$ cat src/rtl/ahfp_norm_ctrl.sv
// ahfp_norm_ctrl: post-subtract normaliser for the floating-point adder.
// Takes an unnormalised mantissa and its biased exponent. It finds the leading
// one, then shifts the mantissa left by at most STEP bits per cycle until the
// MSB is set. The exponent is reduced by the same count. A zero mantissa and
// an exponent underflow are both reported as flushed-to-zero results.
module ahfp_norm_ctrl #(
  parameter int MW   = 48,
  parameter int EW   = 8,
  parameter int STEP = 8
) (
  input  logic          clk,
  input  logic          rst,
  input  logic          in_valid,
  output logic          in_ready,
  input  logic [MW-1:0] in_mant,
  input  logic [EW-1:0] in_exp,
  input  logic          in_sign,
  output logic          out_valid,
  input  logic          out_ready,
  output logic [MW-1:0] out_mant,
  output logic [EW-1:0] out_exp,
  output logic          out_sign,
  output logic          out_zero,
  output logic          out_uf,
  output logic          busy
);

  // The shift counter must hold any leading-zero count, which is at most MW-1.
  localparam int LW = (MW > 1) ? $clog2(MW) : 1;
  // This width holds both the exponent and the count, so comparing and
  // subtracting them cannot overflow.
  localparam int CW = EW + LW;

  localparam logic [1:0] ST_IDLE   = 2'd0;
  localparam logic [1:0] ST_DETECT = 2'd1;
  localparam logic [1:0] ST_SHIFT  = 2'd2;
  localparam logic [1:0] ST_DONE   = 2'd3;

  // Priority leading-zero count over all MW bits. For an all-zero input the
  // result is MW-1; callers screen out zero separately.
  function automatic logic [LW-1:0] lzc_f(input logic [MW-1:0] m);
    logic [LW-1:0] c;
    c = LW'(MW - 1);
    for (int i = 0; i < MW; i++) begin
      if (m[i]) begin
        c = LW'(MW - 1 - i);
      end else begin
        c = c;
      end
    end
    return c;
  endfunction

  logic [1:0]    state_r,     state_nx_s;
  logic [MW-1:0] mant_r,      mant_nx_s;
  logic [EW-1:0] exp_r,       exp_nx_s;
  logic          sign_r,      sign_nx_s;
  logic [LW-1:0] rem_r,       rem_nx_s;
  logic [MW-1:0] out_mant_r,  out_mant_nx_s;
  logic [EW-1:0] out_exp_r,   out_exp_nx_s;
  logic          out_sign_r,  out_sign_nx_s;
  logic          out_zero_r,  out_zero_nx_s;
  logic          out_uf_r,    out_uf_nx_s;
  logic          out_valid_r;
  logic          in_ready_r;
  logic          busy_r;

  logic [LW-1:0] lzc_s;
  logic [CW-1:0] exp_diff_s;
  logic [EW-1:0] exp_adj_s;
  logic          uf_s;
  logic [LW-1:0] amt_s;
  logic [MW-1:0] shifted_s;

  // Leading-zero count, underflow test and the adjusted exponent for DETECT.
  always_comb begin
    lzc_s      = lzc_f(mant_r);
    uf_s       = (CW'(exp_r) <= CW'(lzc_s));
    exp_diff_s = CW'(exp_r) - CW'(lzc_s);
    exp_adj_s  = exp_diff_s[EW-1:0];
  end

  // Shift by this many bits in the current SHIFT cycle: min(remaining, STEP).
  always_comb begin
    amt_s = LW'(STEP);
    if (int'(rem_r) < STEP) begin
      amt_s = rem_r;
    end else begin
      amt_s = LW'(STEP);
    end
    shifted_s = mant_r << amt_s;
  end

  // Next-state and datapath logic for the normalising sequence.
  always_comb begin
    state_nx_s    = state_r;
    mant_nx_s     = mant_r;
    exp_nx_s      = exp_r;
    sign_nx_s     = sign_r;
    rem_nx_s      = rem_r;
    out_mant_nx_s = out_mant_r;
    out_exp_nx_s  = out_exp_r;
    out_sign_nx_s = out_sign_r;
    out_zero_nx_s = out_zero_r;
    out_uf_nx_s   = out_uf_r;
    case (state_r)
      ST_IDLE: begin
        if (in_valid && in_ready_r) begin
          mant_nx_s  = in_mant;
          exp_nx_s   = in_exp;
          sign_nx_s  = in_sign;
          state_nx_s = ST_DETECT;
        end else begin
          state_nx_s = ST_IDLE;
        end
      end
      ST_DETECT: begin
        if (mant_r == '0) begin
          out_mant_nx_s = '0;
          out_exp_nx_s  = '0;
          out_sign_nx_s = 1'b0;
          out_zero_nx_s = 1'b1;
          out_uf_nx_s   = 1'b0;
          state_nx_s    = ST_DONE;
        end else if (uf_s) begin
          out_mant_nx_s = '0;
          out_exp_nx_s  = '0;
          out_sign_nx_s = 1'b0;
          out_zero_nx_s = 1'b0;
          out_uf_nx_s   = 1'b1;
          state_nx_s    = ST_DONE;
        end else begin
          exp_nx_s = exp_adj_s;
          rem_nx_s = lzc_s;
          if (lzc_s != '0) begin
            state_nx_s = ST_SHIFT;
          end else begin
            // Already normalised: publish the operand unchanged.
            out_mant_nx_s = mant_r;
            out_exp_nx_s  = exp_adj_s;
            out_sign_nx_s = sign_r;
            out_zero_nx_s = 1'b0;
            out_uf_nx_s   = 1'b0;
            state_nx_s    = ST_DONE;
          end
        end
      end
      ST_SHIFT: begin
        mant_nx_s = shifted_s;
        rem_nx_s  = rem_r - amt_s;
        if (rem_r == amt_s) begin
          out_mant_nx_s = shifted_s;
          out_exp_nx_s  = exp_r;
          out_sign_nx_s = sign_r;
          out_zero_nx_s = 1'b0;
          out_uf_nx_s   = 1'b0;
          state_nx_s    = ST_DONE;
        end else begin
          state_nx_s = ST_SHIFT;
        end
      end
      ST_DONE: begin
        // Results stay frozen until downstream takes them. The return to
        // IDLE never coincides with an accept because in_ready is low here.
        if (out_ready) begin
          state_nx_s = ST_IDLE;
        end else begin
          state_nx_s = ST_DONE;
        end
      end
      default: begin
        state_nx_s = ST_IDLE;
      end
    endcase
  end

  // State, datapath and registered handshake flags; reset drops any operand.
  always_ff @(posedge clk) begin
    if (rst) begin
      state_r     <= ST_IDLE;
      mant_r      <= '0;
      exp_r       <= '0;
      sign_r      <= 1'b0;
      rem_r       <= '0;
      out_mant_r  <= '0;
      out_exp_r   <= '0;
      out_sign_r  <= 1'b0;
      out_zero_r  <= 1'b0;
      out_uf_r    <= 1'b0;
      out_valid_r <= 1'b0;
      in_ready_r  <= 1'b0;
      busy_r      <= 1'b0;
    end else begin
      state_r     <= state_nx_s;
      mant_r      <= mant_nx_s;
      exp_r       <= exp_nx_s;
      sign_r      <= sign_nx_s;
      rem_r       <= rem_nx_s;
      out_mant_r  <= out_mant_nx_s;
      out_exp_r   <= out_exp_nx_s;
      out_sign_r  <= out_sign_nx_s;
      out_zero_r  <= out_zero_nx_s;
      out_uf_r    <= out_uf_nx_s;
      out_valid_r <= (state_nx_s == ST_DONE);
      in_ready_r  <= (state_nx_s == ST_IDLE);
      busy_r      <= (state_nx_s != ST_IDLE);
    end
  end

  assign in_ready  = in_ready_r;
  assign out_valid = out_valid_r;
  assign busy      = busy_r;
  assign out_mant  = out_mant_r;
  assign out_exp   = out_exp_r;
  assign out_sign  = out_sign_r;
  assign out_zero  = out_zero_r;
  assign out_uf    = out_uf_r;

endmodule

$ cat config.mk
export PLATFORM = asap7
export DESIGN_NAME = ahfp_norm_ctrl
export DESIGN_NICKNAME = d
export VERILOG_FILES = /design/src/rtl/ahfp_norm_ctrl.sv
export SDC_FILE = /design/constraint.sdc
export NUM_CORES = 1
export LEC_CHECK = 0
export ABC_AREA = 1
export ABC_CLOCK_PERIOD_IN_PS = 2160
export CAP_MARGIN = 20
export CELL_PAD_IN_SITES_DETAIL_PLACEMENT = 1
export CELL_PAD_IN_SITES_GLOBAL_PLACEMENT = 1
export CORE_MARGIN = 1.5
export CORE_UTILIZATION = 54
export CORNER = TC
export CTS_CLUSTER_DIAMETER = 25
export DETAILED_ROUTE_END_ITERATION = 10
export DONT_BUFFER_PORTS = 1
export PLACE_DENSITY_LB_ADDON = 0.2
export SKIP_LAST_GASP = 1
export SYNTH_ARGS = -nofsm -noshare
export SYNTH_HDL_FRONTEND = slang
export SYNTH_SLANG_ARGS = --single-unit
$ cat constraint.sdc
# times in ps, capacitances in fF
create_clock -name clk -period 2160 [get_ports clk]
set_clock_uncertainty 5 [all_clocks]
set_input_delay 432 -clock clk [delete_from_list [all_inputs] [get_ports clk]]
set_output_delay 432 -clock clk [all_outputs]
set_load 2 [all_outputs]
# After elaboration in Yosys (flattened, before gate mapping)
# Cells that the tools add are included.
# word_totals
rom_bits,0
out_inout_bits,62
ramBits,0
latchBits,0
regBits,127
memories,0
# classes
n_reduce_logical,14
order_cmp,2
n_shift,1
div_mod_pow,0
n_mul,0
n_mux,87
eq_ne,10
n_addsub,2
bitwise,0
# ops
op,count
6-bit 2-to-1 mux,49
48-bit 2-to-1 mux,5
48-bit case mux with 2 select lines,2
8-bit 2-to-1 mux,7
48-bit zero test,1
48-bit by 6-bit << shifter with 48-bit output,1
8-bit case mux with 2 select lines,2
1-bit 2-to-1 mux,16
6-bit case mux with 2 select lines,1
8-bit by 6-bit <= comparator with 1-bit output,1
2-bit inequality test (second input constant),4
2-bit case mux with 4 select lines,1
2-bit nonzero test,4
8-bit by 6-bit subtractor with 8-bit output,1
2-bit == test (second input constant),3
6-bit == test,1
6-bit by 4-bit < comparator with 1-bit output (second input constant),1
1-bit case mux with 2 select lines,3
3-bit AND reduction,2
6-bit nonzero test,1
6-bit subtractor,1
2-bit zero test,2
4-bit inequality test (second input constant),1
2-bit AND reduction,2
other kinds (4),4

# Logic depth before layout (Yosys ltp)
# Gate-level depths: netlist (run 1).
# depth
word_depth,53
ltp_mapped,40
mapped_depth_nobuf,36

# Least setup slack after synthesis (run 1)
# No wires, ideal clock.
# synth_path
path_type,register to register
start,register mant_r[2]
end,"register out_mant_r[41], in the netlist out_mant[41]"
required_ps,2133.5
arrival_ps,698.6
period_less_slack_ps,725.1
setup_slack_ps,1434.9
path_stages_with_launch,41
n_path_buf,4
path_cell_list,DFFHQNx1 > BUFx6f > INVx3 > OAI21x1 > AOI21x1 > OAI21x1 > AOI21x1 > OAI21x1 > AOI21x1 > OAI21x1 > AOI21x1 > OAI21x1 > AOI21x1 > OAI21x1 > AOI21x1 > OAI21x1 > AOI21x1 > OAI21x1 > [5 not listed] > OAI21x1 > AOI21x1 > OAI21x1 > NOR2x1 > FAx1 > INVx1 > OA21x2 > INVx1 > AO21x1 > INVx1 > AOI21x1 > OAI21x1 > OAI21x1 > BUFx6f > BUFx12f > BUFx12f > NAND3x1 > AOI21x1
# synth_via
elab_chain_len,50
word_cells_on_any_way,56
# synth_lines
element,line,source
from (decl),55,"logic [MW-1:0] mant_r, mant_nx_s;"
from (signal assigned),195,mant_r <= mant_nx_s;
6-bit 2-to-1 mux (46 in series),45,if (m[i]) begin
8-bit by 6-bit <= comparator with 1-bit output,78,uf_s = (CW'(exp_r) <= CW'(lzc_s));
48-bit 2-to-1 mux,125,end else if (uf_s) begin
48-bit 2-to-1 mux,118,if (mant_r == '0) begin
48-bit case mux with 2 select lines,106,case (state_r)
to (signal assigned),199,out_mant_r <= out_mant_nx_s;
to (decl),59,"logic [MW-1:0] out_mant_r, out_mant_nx_s;"
# Several ways; a longest one is shown, not always the timed one. The select of a mux whose other input is x is not followed.
# A chain may end at the register's enable or synchronous reset.

# Worst setup path in the final report (run 1)
# layout_path
start,register mant_r[5]
end,"register out_mant_r[45], in the netlist out_mant[45]"
# layout_via
elab_chain_len,47
word_cells_on_any_way,53
# layout_lines
element,line
6-bit 2-to-1 mux (43 in series),45
8-bit by 6-bit <= comparator with 1-bit output,78
48-bit 2-to-1 mux,125
48-bit 2-to-1 mux,118
48-bit case mux with 2 select lines,106
# Several ways; a longest one is shown, not always the timed one. The select of a mux whose other input is x is not followed.

==> flow_summary.ini, run 1 <==
[run_status]
outcome = finished clean

[critical_path]
crit_top_cell = AOI21x1
reg2reg_to = out_mant[45]
critical_path.top_delay_family = compound AO/OA/AOI/OAI gates
required_ps = 2219
cp_max_fo = 31
endpoint_kind = flop
crit_path_top_delay_cell = DFFHQNx1
rr_startpoint = mant_r[5]
crit_cells = 35
cp-start-kind = flop
cp_num_buf_inv = 4
crit_end = out_mant[45]
reg2reg_depth = 35
slowest_delay_ps = 83
crit_type = reg2reg
r2r_slack_ps = 1272
worstPathArrival_ps = 947
startpoint = mant_r[5]

[cts]
cts-root-buf = BUFx4
cts.path.max_buffers = 2
clkTransAtPathRegs_ps = 19
cts_buffers = 17
clock-sinks = 127
cts_hold_buffers = 0
ctsResizeCount = 0
cts_setup_buffers = 0
cts_tree = built
clk_latency_ps = 88
h-tree-depth = 4

[sta]
tightest_slew_ps = 276
rsz0062_at_grt = no
slew_violations = 0
max-slew-margin-rel_pct = 13.8
finalWorstPathRequiredPeriod_ps = 888
fin_crit_sh_pct = 41.1
setup_viol = 0
whs_ps = 48.1
setup-tns-final_ps = 0
hold_violations = 0
fmax_mhz = 1130

[routing]
drt_wl_total_um = 4000
drc = 0
vias = 12200
wl_per_cell_um = 2.78
first_pass_iters = 4
ant_nets = 0
drtIter0Drc = 256
vias_per_cell = 8.47

[placement]
dpl-instance-area_um2 = 157
dp_hpwl_um = 2860
io_buffers = 0
routabilityCongestion = 0.592

[min_path]
hold_path.class = reg2reg
hp-start = exp_r[3]

[cells_and_area]
mostFrequentLayoutCells = OAI21x1 (188), INVx1 (170), AO21x1 (168)
design_area_um2 = 162
final_common_cell = OAI21x1
post_route_cells_drive_above_1_share_pct = 12.1
finalNetCount = 1360
antennaDiodeCount = 0
syn2layout_area_growth_pct = -0.259

[global_route]
track_usage_pct = 11.7
first_global_vias = 11200
grt_remaining_overflow = 0
grt_max_degree = 101
grt_pass1_wl_um = 6160

[synthesis]
synth_area_per_cell_um2 = 0.116
synthCells = 1406
yosysSeqAreaShare_pct = 22.7
async_flop_share_pct = 0
synth_area_um2 = 163
syn-num-nets = 1469
ys_seq_elements = 127
synth.distinct_cells = 36
ys.flop_type = DFFHQNx1
ys_warn_count = 1

[run]
drv_cap = 0

[floorplan]
num_rows = 63
io_pins = 123
start_util_pct = 55.2
die_h_um = 20.4
die_x_um = 20.4
design.core.area_um2 = 295
dieArea_um2 = 415
how the worst min path moves through the flow:
| stage | cells past startpoint | endpoint | slack (ps) |
|---|---|---|---|
| after floorplan | 1 | exp_r[3] | 46 |
| after global placement | 1 | exp_r[3] | 48 |
| after detailed placement | 1 | exp_r[3] | 49 |
| after CTS | 1 | exp_r[3] | 49 |
| after global routing | 1 | exp_r[3] | 51 |
| final | 1 | exp_r[3] | 48 |
sequential cells by signal (all words and copies together), names as in the netlist:
register and flops:
out_uf 1, rem_r 6, state_r 2, out_exp 8, sign_r 1, out_zero 1, out_sign 1, out_mant 48
mant_r 48, out_valid 1, busy 1, exp_r 8, in_ready 1
synthesized netlist by cell type (2+ instances only):
cell type,n,area (um^2)
NAND2x1,61,5.34
OAI21x1,188,21.9
BUFx6f,2,0.292
DFFHQNx1,127,37.0
AOI221x1,37,7.55
OA211x2,13,1.52
FAx1,2,0.408
AO221x1,3,0.437
OR3x1,14,1.22
AND2x2,45,3.94
OR4x1,3,0.306
AO21x1,169,14.8
AOI211x1,2,0.350
NOR2x1,108,9.45
AOI21x1,132,15.4
AND4x1,3,0.306
AND3x1,14,1.22
BUFx2,122,8.89
XOR2x2,5,0.802
AOI22x1,9,1.31
NAND2x2,2,0.292
AO22x1,31,4.07
BUFx3,18,1.57
AND5x1,2,0.233
OA21x2,39,3.98
NAND3x1,60,9.62
AO32x1,14,1.63
INVx1,172,7.52
BUFx12f,2,0.525
metrics by stage:
stage	util (%)	std cells	setup slack, ps
final	55.1	1436	1272
after global routing	55.1	1436	1232
after floorplan	-	1406	1435
after detailed placement	53.1	1403	1296
after CTS	55.0	1435	1286
after global placement	53.1	1402	1250
routing by layer:
metal / vias to the layer above / global-route usage (%) / routed length, um
M7: - / 0 / 0
M6: 0 / 0 / 0
M5: 0 / 2.45 / 110
M4: 83 / 3.48 / 402
M3: 621 / 23.2 / 1920
M2: 6853 / 27.6 / 1570
M1: 4599 / - / -
area by class of cell:
type / count / area, um^2
Multi-Input combinational cell: 960 / 107
Clock inverter: 10 / 0.846
Sequential cell: 127 / 37.0
Tap cell: 126 / 3.67
Clock buffer: 22 / 4.68
Inverter: 173 / 7.65
Fill cell: 2140 / 132
Timing Repair Buffer: 18 / 1.81
logic make-up after synthesis:
logic type | count (synthesis) | synth area share [%]
flip-flops | 127 | 22.7
adder cells (fa/ha/maj) | 2 | 0.251
XOR/XNOR | 6 | 0.600
AND/OR/NAND/NOR | 314 | 19.8
buffers and inverters | 319 | 11.7
AO/OA/AOI/OAI | 638 | 44.9
Power of run 1 is not shown: default switching activity piles up to over one toggle a cycle in this logic, so the estimate is an artifact.
==> run 2: changes to the inputs <==
--- a/config.mk
+++ b/config.mk
@@ -6,12 +6,12 @@
 export NUM_CORES = 1
 export LEC_CHECK = 0
 export ABC_AREA = 1
-export ABC_CLOCK_PERIOD_IN_PS = 2160
+export ABC_CLOCK_PERIOD_IN_PS = 805
 export CAP_MARGIN = 20
 export CELL_PAD_IN_SITES_DETAIL_PLACEMENT = 1
 export CELL_PAD_IN_SITES_GLOBAL_PLACEMENT = 1
 export CORE_MARGIN = 1.5
-export CORE_UTILIZATION = 54
+export CORE_UTILIZATION = 46
 export CORNER = TC
 export CTS_CLUSTER_DIAMETER = 25
 export DETAILED_ROUTE_END_ITERATION = 10
==> constraint.sdc (replaced) <==
# times in ps, capacitances in fF
create_clock -name clk -period 805 [get_ports clk]
set_clock_uncertainty 5 [all_clocks]
set_input_delay 161 -clock clk [delete_from_list [all_inputs] [get_ports clk]]
set_output_delay 161 -clock clk [all_outputs]
set_load 2 [all_outputs]
==> flow_summary.ini, run 2 (synthesis results as in run 1) <==
[cells_and_area]
post_route_cells_drive_above_1_share_pct = 13.2
final_common_cell = OAI21x1
mostFrequentLayoutCells = OAI21x1 (188), INVx1 (169), AO21x1 (167)
design_area_um2 = 165
syn2layout_area_growth_pct = 1.32
final_cell_count_no_fill = 1462
post-route-util_pct = 47.1
antennaDiodeCount = 0
finalNetCount = 1374

[sta]
setup_viol = 0
tightest_slew_ps = 305
hold_violations = 0
fmax_mhz = 1300
rsz0062_at_grt = no
max-slew-margin-rel_pct = 4.64
fin_crit_sh_pct = 95.3
finalWorstPathRequiredPeriod_ps = 767
slew_violations = 0
setup-tns-final_ps = 0

[global_route]
track_usage_pct = 10.5
grt_remaining_overflow = 0
globalRoutem4Util_pct = 3.71
first_global_vias = 11000
grt_max_degree = 101
use_m2_pct = 25.2
grt_pass1_wl_um = 6360
use_m3_pct = 20.0
top_usage_layer = M2

[routing]
drt_wl_total_um = 4180
vias = 12100
drtIter0Drc = 222
drc = 0
ant_nets = 0
first_pass_iters = 4
wl_per_cell_um = 2.86
vias_per_cell = 8.31

[critical_path]
endpoint_kind = flop
cp_max_fo = 31
crit_top_cell = OAI21x1
critical_path.top_delay_family = compound AO/OA/AOI/OAI gates
cp_num_buf_inv = 5
required_ps = 866
crit_type = reg2reg
worstPathArrival_ps = 828
crit_path_top_delay_cell = DFFHQNx1
cp-start-kind = flop
slowest_delay_ps = 61

[placement]
dpl-instance-area_um2 = 159
place_inst = 1429
io_buffers = 0
dp_hpwl_um = 3090
routabilityCongestion = 0.582

[cts]
cts_tree = built
cts_hold_buffers = 0
clkTransAtPathRegs_ps = 16
h-tree-depth = 4
clock-sinks = 127
cts-root-buf = BUFx4
cts_buffers = 17
cts.path.max_buffers = 2
clk_latency_ps = 88

[floorplan]
die_h_um = 21.8
io_pins = 123
start_util_pct = 46.5
die_x_um = 21.8
design.core.area_um2 = 350
num_rows = 69
dieArea_um2 = 476

[run_status]
outcome = finished clean

[min_path]
hold_path.class = reg2reg

[run]
drv_cap = 0
==> run 2: per-stage QoR <==
step | setup slack (ps) | hold WS, ps
4_1_cts | 23.9 | 49.6
5_1_grt | 2.48 | 52.1
2_1_floorplan | 79.9 | 46.5
6_report | 37.6 | 49.4
3_3_place_gp | 39.3 | 48.1
3_5_place_dp | 30.3 | 49.5
==> run 2: metal layers <==
| layer | wire length [um] | vias to the layer above |
|---|---|---|
| M3 | 1930 | 532 |
| M7 | 0 | - |
| M2 | 1760 | 6903 |
| M1 | - | 4626 |
| M6 | 0 | 0 |
| M4 | 368 | 87 |
| M5 | 114 | 0 |
==> run 2: final cells by class <==
type / instances / area (um^2)
fill: 2314 / 185
timing repair buffer: 32 / 3.73
sequential: 127 / 37.0
clock inverter: 5 / 0.394
inverter: 173 / 7.67
tap: 138 / 4.02
clock buffer: 27 / 5.39
multi-input combinational: 960 / 107
==> run 2: worst paths after layout <==
path | start | end | slack (ps) | cells after the start
max | mant_r[2] | out_mant[27] | 38 | 37
min | exp_r[3] | exp_r[3] | 49 | 1
max reg2reg | mant_r[2] | out_mant[27] | 38 | 37
min reg2reg | exp_r[3] | exp_r[3] | 49 | 1
==> run 2: repair_timing <==
item,4_1_cts,5_1_grt
endpoints found under the setup margin,0,50
setup buffers,0,1
gates resized for setup,0,2
hold endpoints to repair,0,0
==> run 2: worst reg2reg max path: cells and delay by family, from the launching register on <==
family                     cells  stage delay [ps]
AOI/OAI and AO/OA             29              492
and+or+nand+nor                2               68
adders and majority gates      1               28
buffers and inverters          5               93
DFF                            1               61
Power of run 2 is left out for the same reason.
==> run 3: changes to the inputs <==
--- a/config.mk
+++ b/config.mk
@@ -10,7 +10,6 @@
 export CAP_MARGIN = 20
 export CELL_PAD_IN_SITES_DETAIL_PLACEMENT = 1
 export CELL_PAD_IN_SITES_GLOBAL_PLACEMENT = 1
-export CORE_MARGIN = 1.5
 export CORE_UTILIZATION = 46
 export CORNER = TC
 export CTS_CLUSTER_DIAMETER = 25
@@ -18,6 +17,7 @@
 export DONT_BUFFER_PORTS = 1
 export PLACE_DENSITY_LB_ADDON = 0.2
 export SKIP_LAST_GASP = 1
+export SLEW_MARGIN = 5
 export SYNTH_ARGS = -nofsm -noshare
 export SYNTH_HDL_FRONTEND = slang
 export SYNTH_SLANG_ARGS = --single-unit
==> flow_summary.ini, run 3 (synthesis results as in run 1) <==
[run_status]
outcome = finished clean

[global_route]
track_usage_pct = 11.5
grt_max_degree = 101
first_global_vias = 11300
grt_remaining_overflow = 0
grt_pass1_wl_um = 6240

[placement]
dp_hpwl_um = 2920
io_buffers = 0
routabilityCongestion = 0.576
dpl-instance-area_um2 = 159

[routing]
vias_per_cell = 8.39
first_pass_iters = 4
vias = 12300
drc = 0
ant_nets = 0
wl_m4_um = 376
drtIter0Drc = 172
m2Wirelength_um = 1690
wl_per_cell_um = 2.81
drt_wl_total_um = 4120
dr_wl_m3_um = 1970

[floorplan]
design.core.area_um2 = 349
dieArea_um2 = 433
num_rows = 69
io_pins = 123
start_util_pct = 46.6
die_x_um = 20.8
die_h_um = 20.8

[sta]
tightest_slew_ps = 277
hold_violations = 0
whs_ps = 48.6
fin_crit_sh_pct = 95.9
max-slew-margin-rel_pct = 13.3
setup_viol = 0
setup-tns-final_ps = 0
slew_violations = 0
fmax_mhz = 1290
finalWorstPathRequiredPeriod_ps = 772
rsz0062_at_grt = no

[cells_and_area]
mostFrequentLayoutCells = OAI21x1 (188), INVx1 (170), AO21x1 (168)
final_common_cell = OAI21x1
post_route_cells_drive_above_1_share_pct = 13.3
finalNetCount = 1379
fill_cells = 2354
antennaDiodeCount = 0
syn2layout_area_growth_pct = 1.46
design_area_um2 = 165

[cts]
cts-root-buf = BUFx4
cts_tree = built
clkTransAtPathRegs_ps = 16
cts.path.max_buffers = 2
cts_buffers = 17
clk_latency_ps = 88
h-tree-depth = 4
clock-sinks = 127

[critical_path]
worstPathArrival_ps = 832
crit_type = reg2reg
cp_max_fo = 30
crit_top_cell = AOI21x1
endpoint_kind = flop
slowest_delay_ps = 61
required_ps = 865
cp-start-kind = flop
crit_path_top_delay_cell = DFFHQNx1

[run]
drv_cap = 0

[min_path]
hold_path.class = reg2reg
==> run 3: cell types whose count changed in the layout (fill, tap and decap cells not counted), sizes merged <==
cell	previous run	this run
INV	178	176
BUF	59	65
==> run 3: critical path, delay by kind of cell, from the launching register on <==
kind                     cells  cell delay (ps)
AO/OA/AOI/OAI               29              497
buffers and inverters        4               74
flip-flops                   1               61
AND/OR/NAND/NOR              2               51
adder cells (fa/ha/maj)      1               23
==> run 3: repair_timing <==
action | 4_1_cts | 5_1_grt
gates resized for setup | 0 | 0
endpoints found under the setup margin | 0 | 23
hold buffers | 0 | 0
hold endpoints to repair | 0 | 0
setup buffers | 0 | 1
==> run 3: metal layers <==
metal  GRT usage [%]  vias to the layer above  part of all wire, %
M5              2.19                        2                  2.2
M2              27.5                     6973                   41
M3              22.5                      606                   48
M6                 0                        0                    0
M4              3.63                       83                  9.1
M7                 0                        -                    0
M1                 -                     4635                    -
==> run 3: cell type report <==
| type | instances | area [um^2] | area share, % |
|---|---|---|---|
| Clock buffer | 28 | 6.01 | 3.64 |
| Clock inverter | 3 | 0.248 | 0.150 |
| Inverter | 173 | 7.65 | 4.63 |
| Multi-Input combinational cell | 960 | 107 | 64.6 |
| Sequential cell | 127 | 37.0 | 22.4 |
| Tap cell | 138 | 4.02 | 2.44 |
| Timing Repair Buffer | 37 | 3.53 | 2.14 |
==> run 3: worst paths after layout <==
check             slack [ps]       from  depth (start not counted)      endpoint
setup / recovery          33  mant_r[2]                         36  out_mant[22]
setup reg to reg          33  mant_r[2]                         36  out_mant[22]
hold / removal            49   exp_r[3]                          1      exp_r[3]
hold reg to reg           49   exp_r[3]                          1      exp_r[3]
==> run 3: through the flow <==
stage | instances | worst slack, ps | utilization (%)
global placement | 1434 | 48.7 | 45.5
finish | 1466 | 32.7 | 47.3
floorplan | 1406 | 79.9 | -
detailed placement | 1434 | 38.9 | 45.5
CTS | 1465 | 33.1 | 47.3
global route | 1466 | 3.72 | 47.3
Power of run 3 is left out for the same reason.
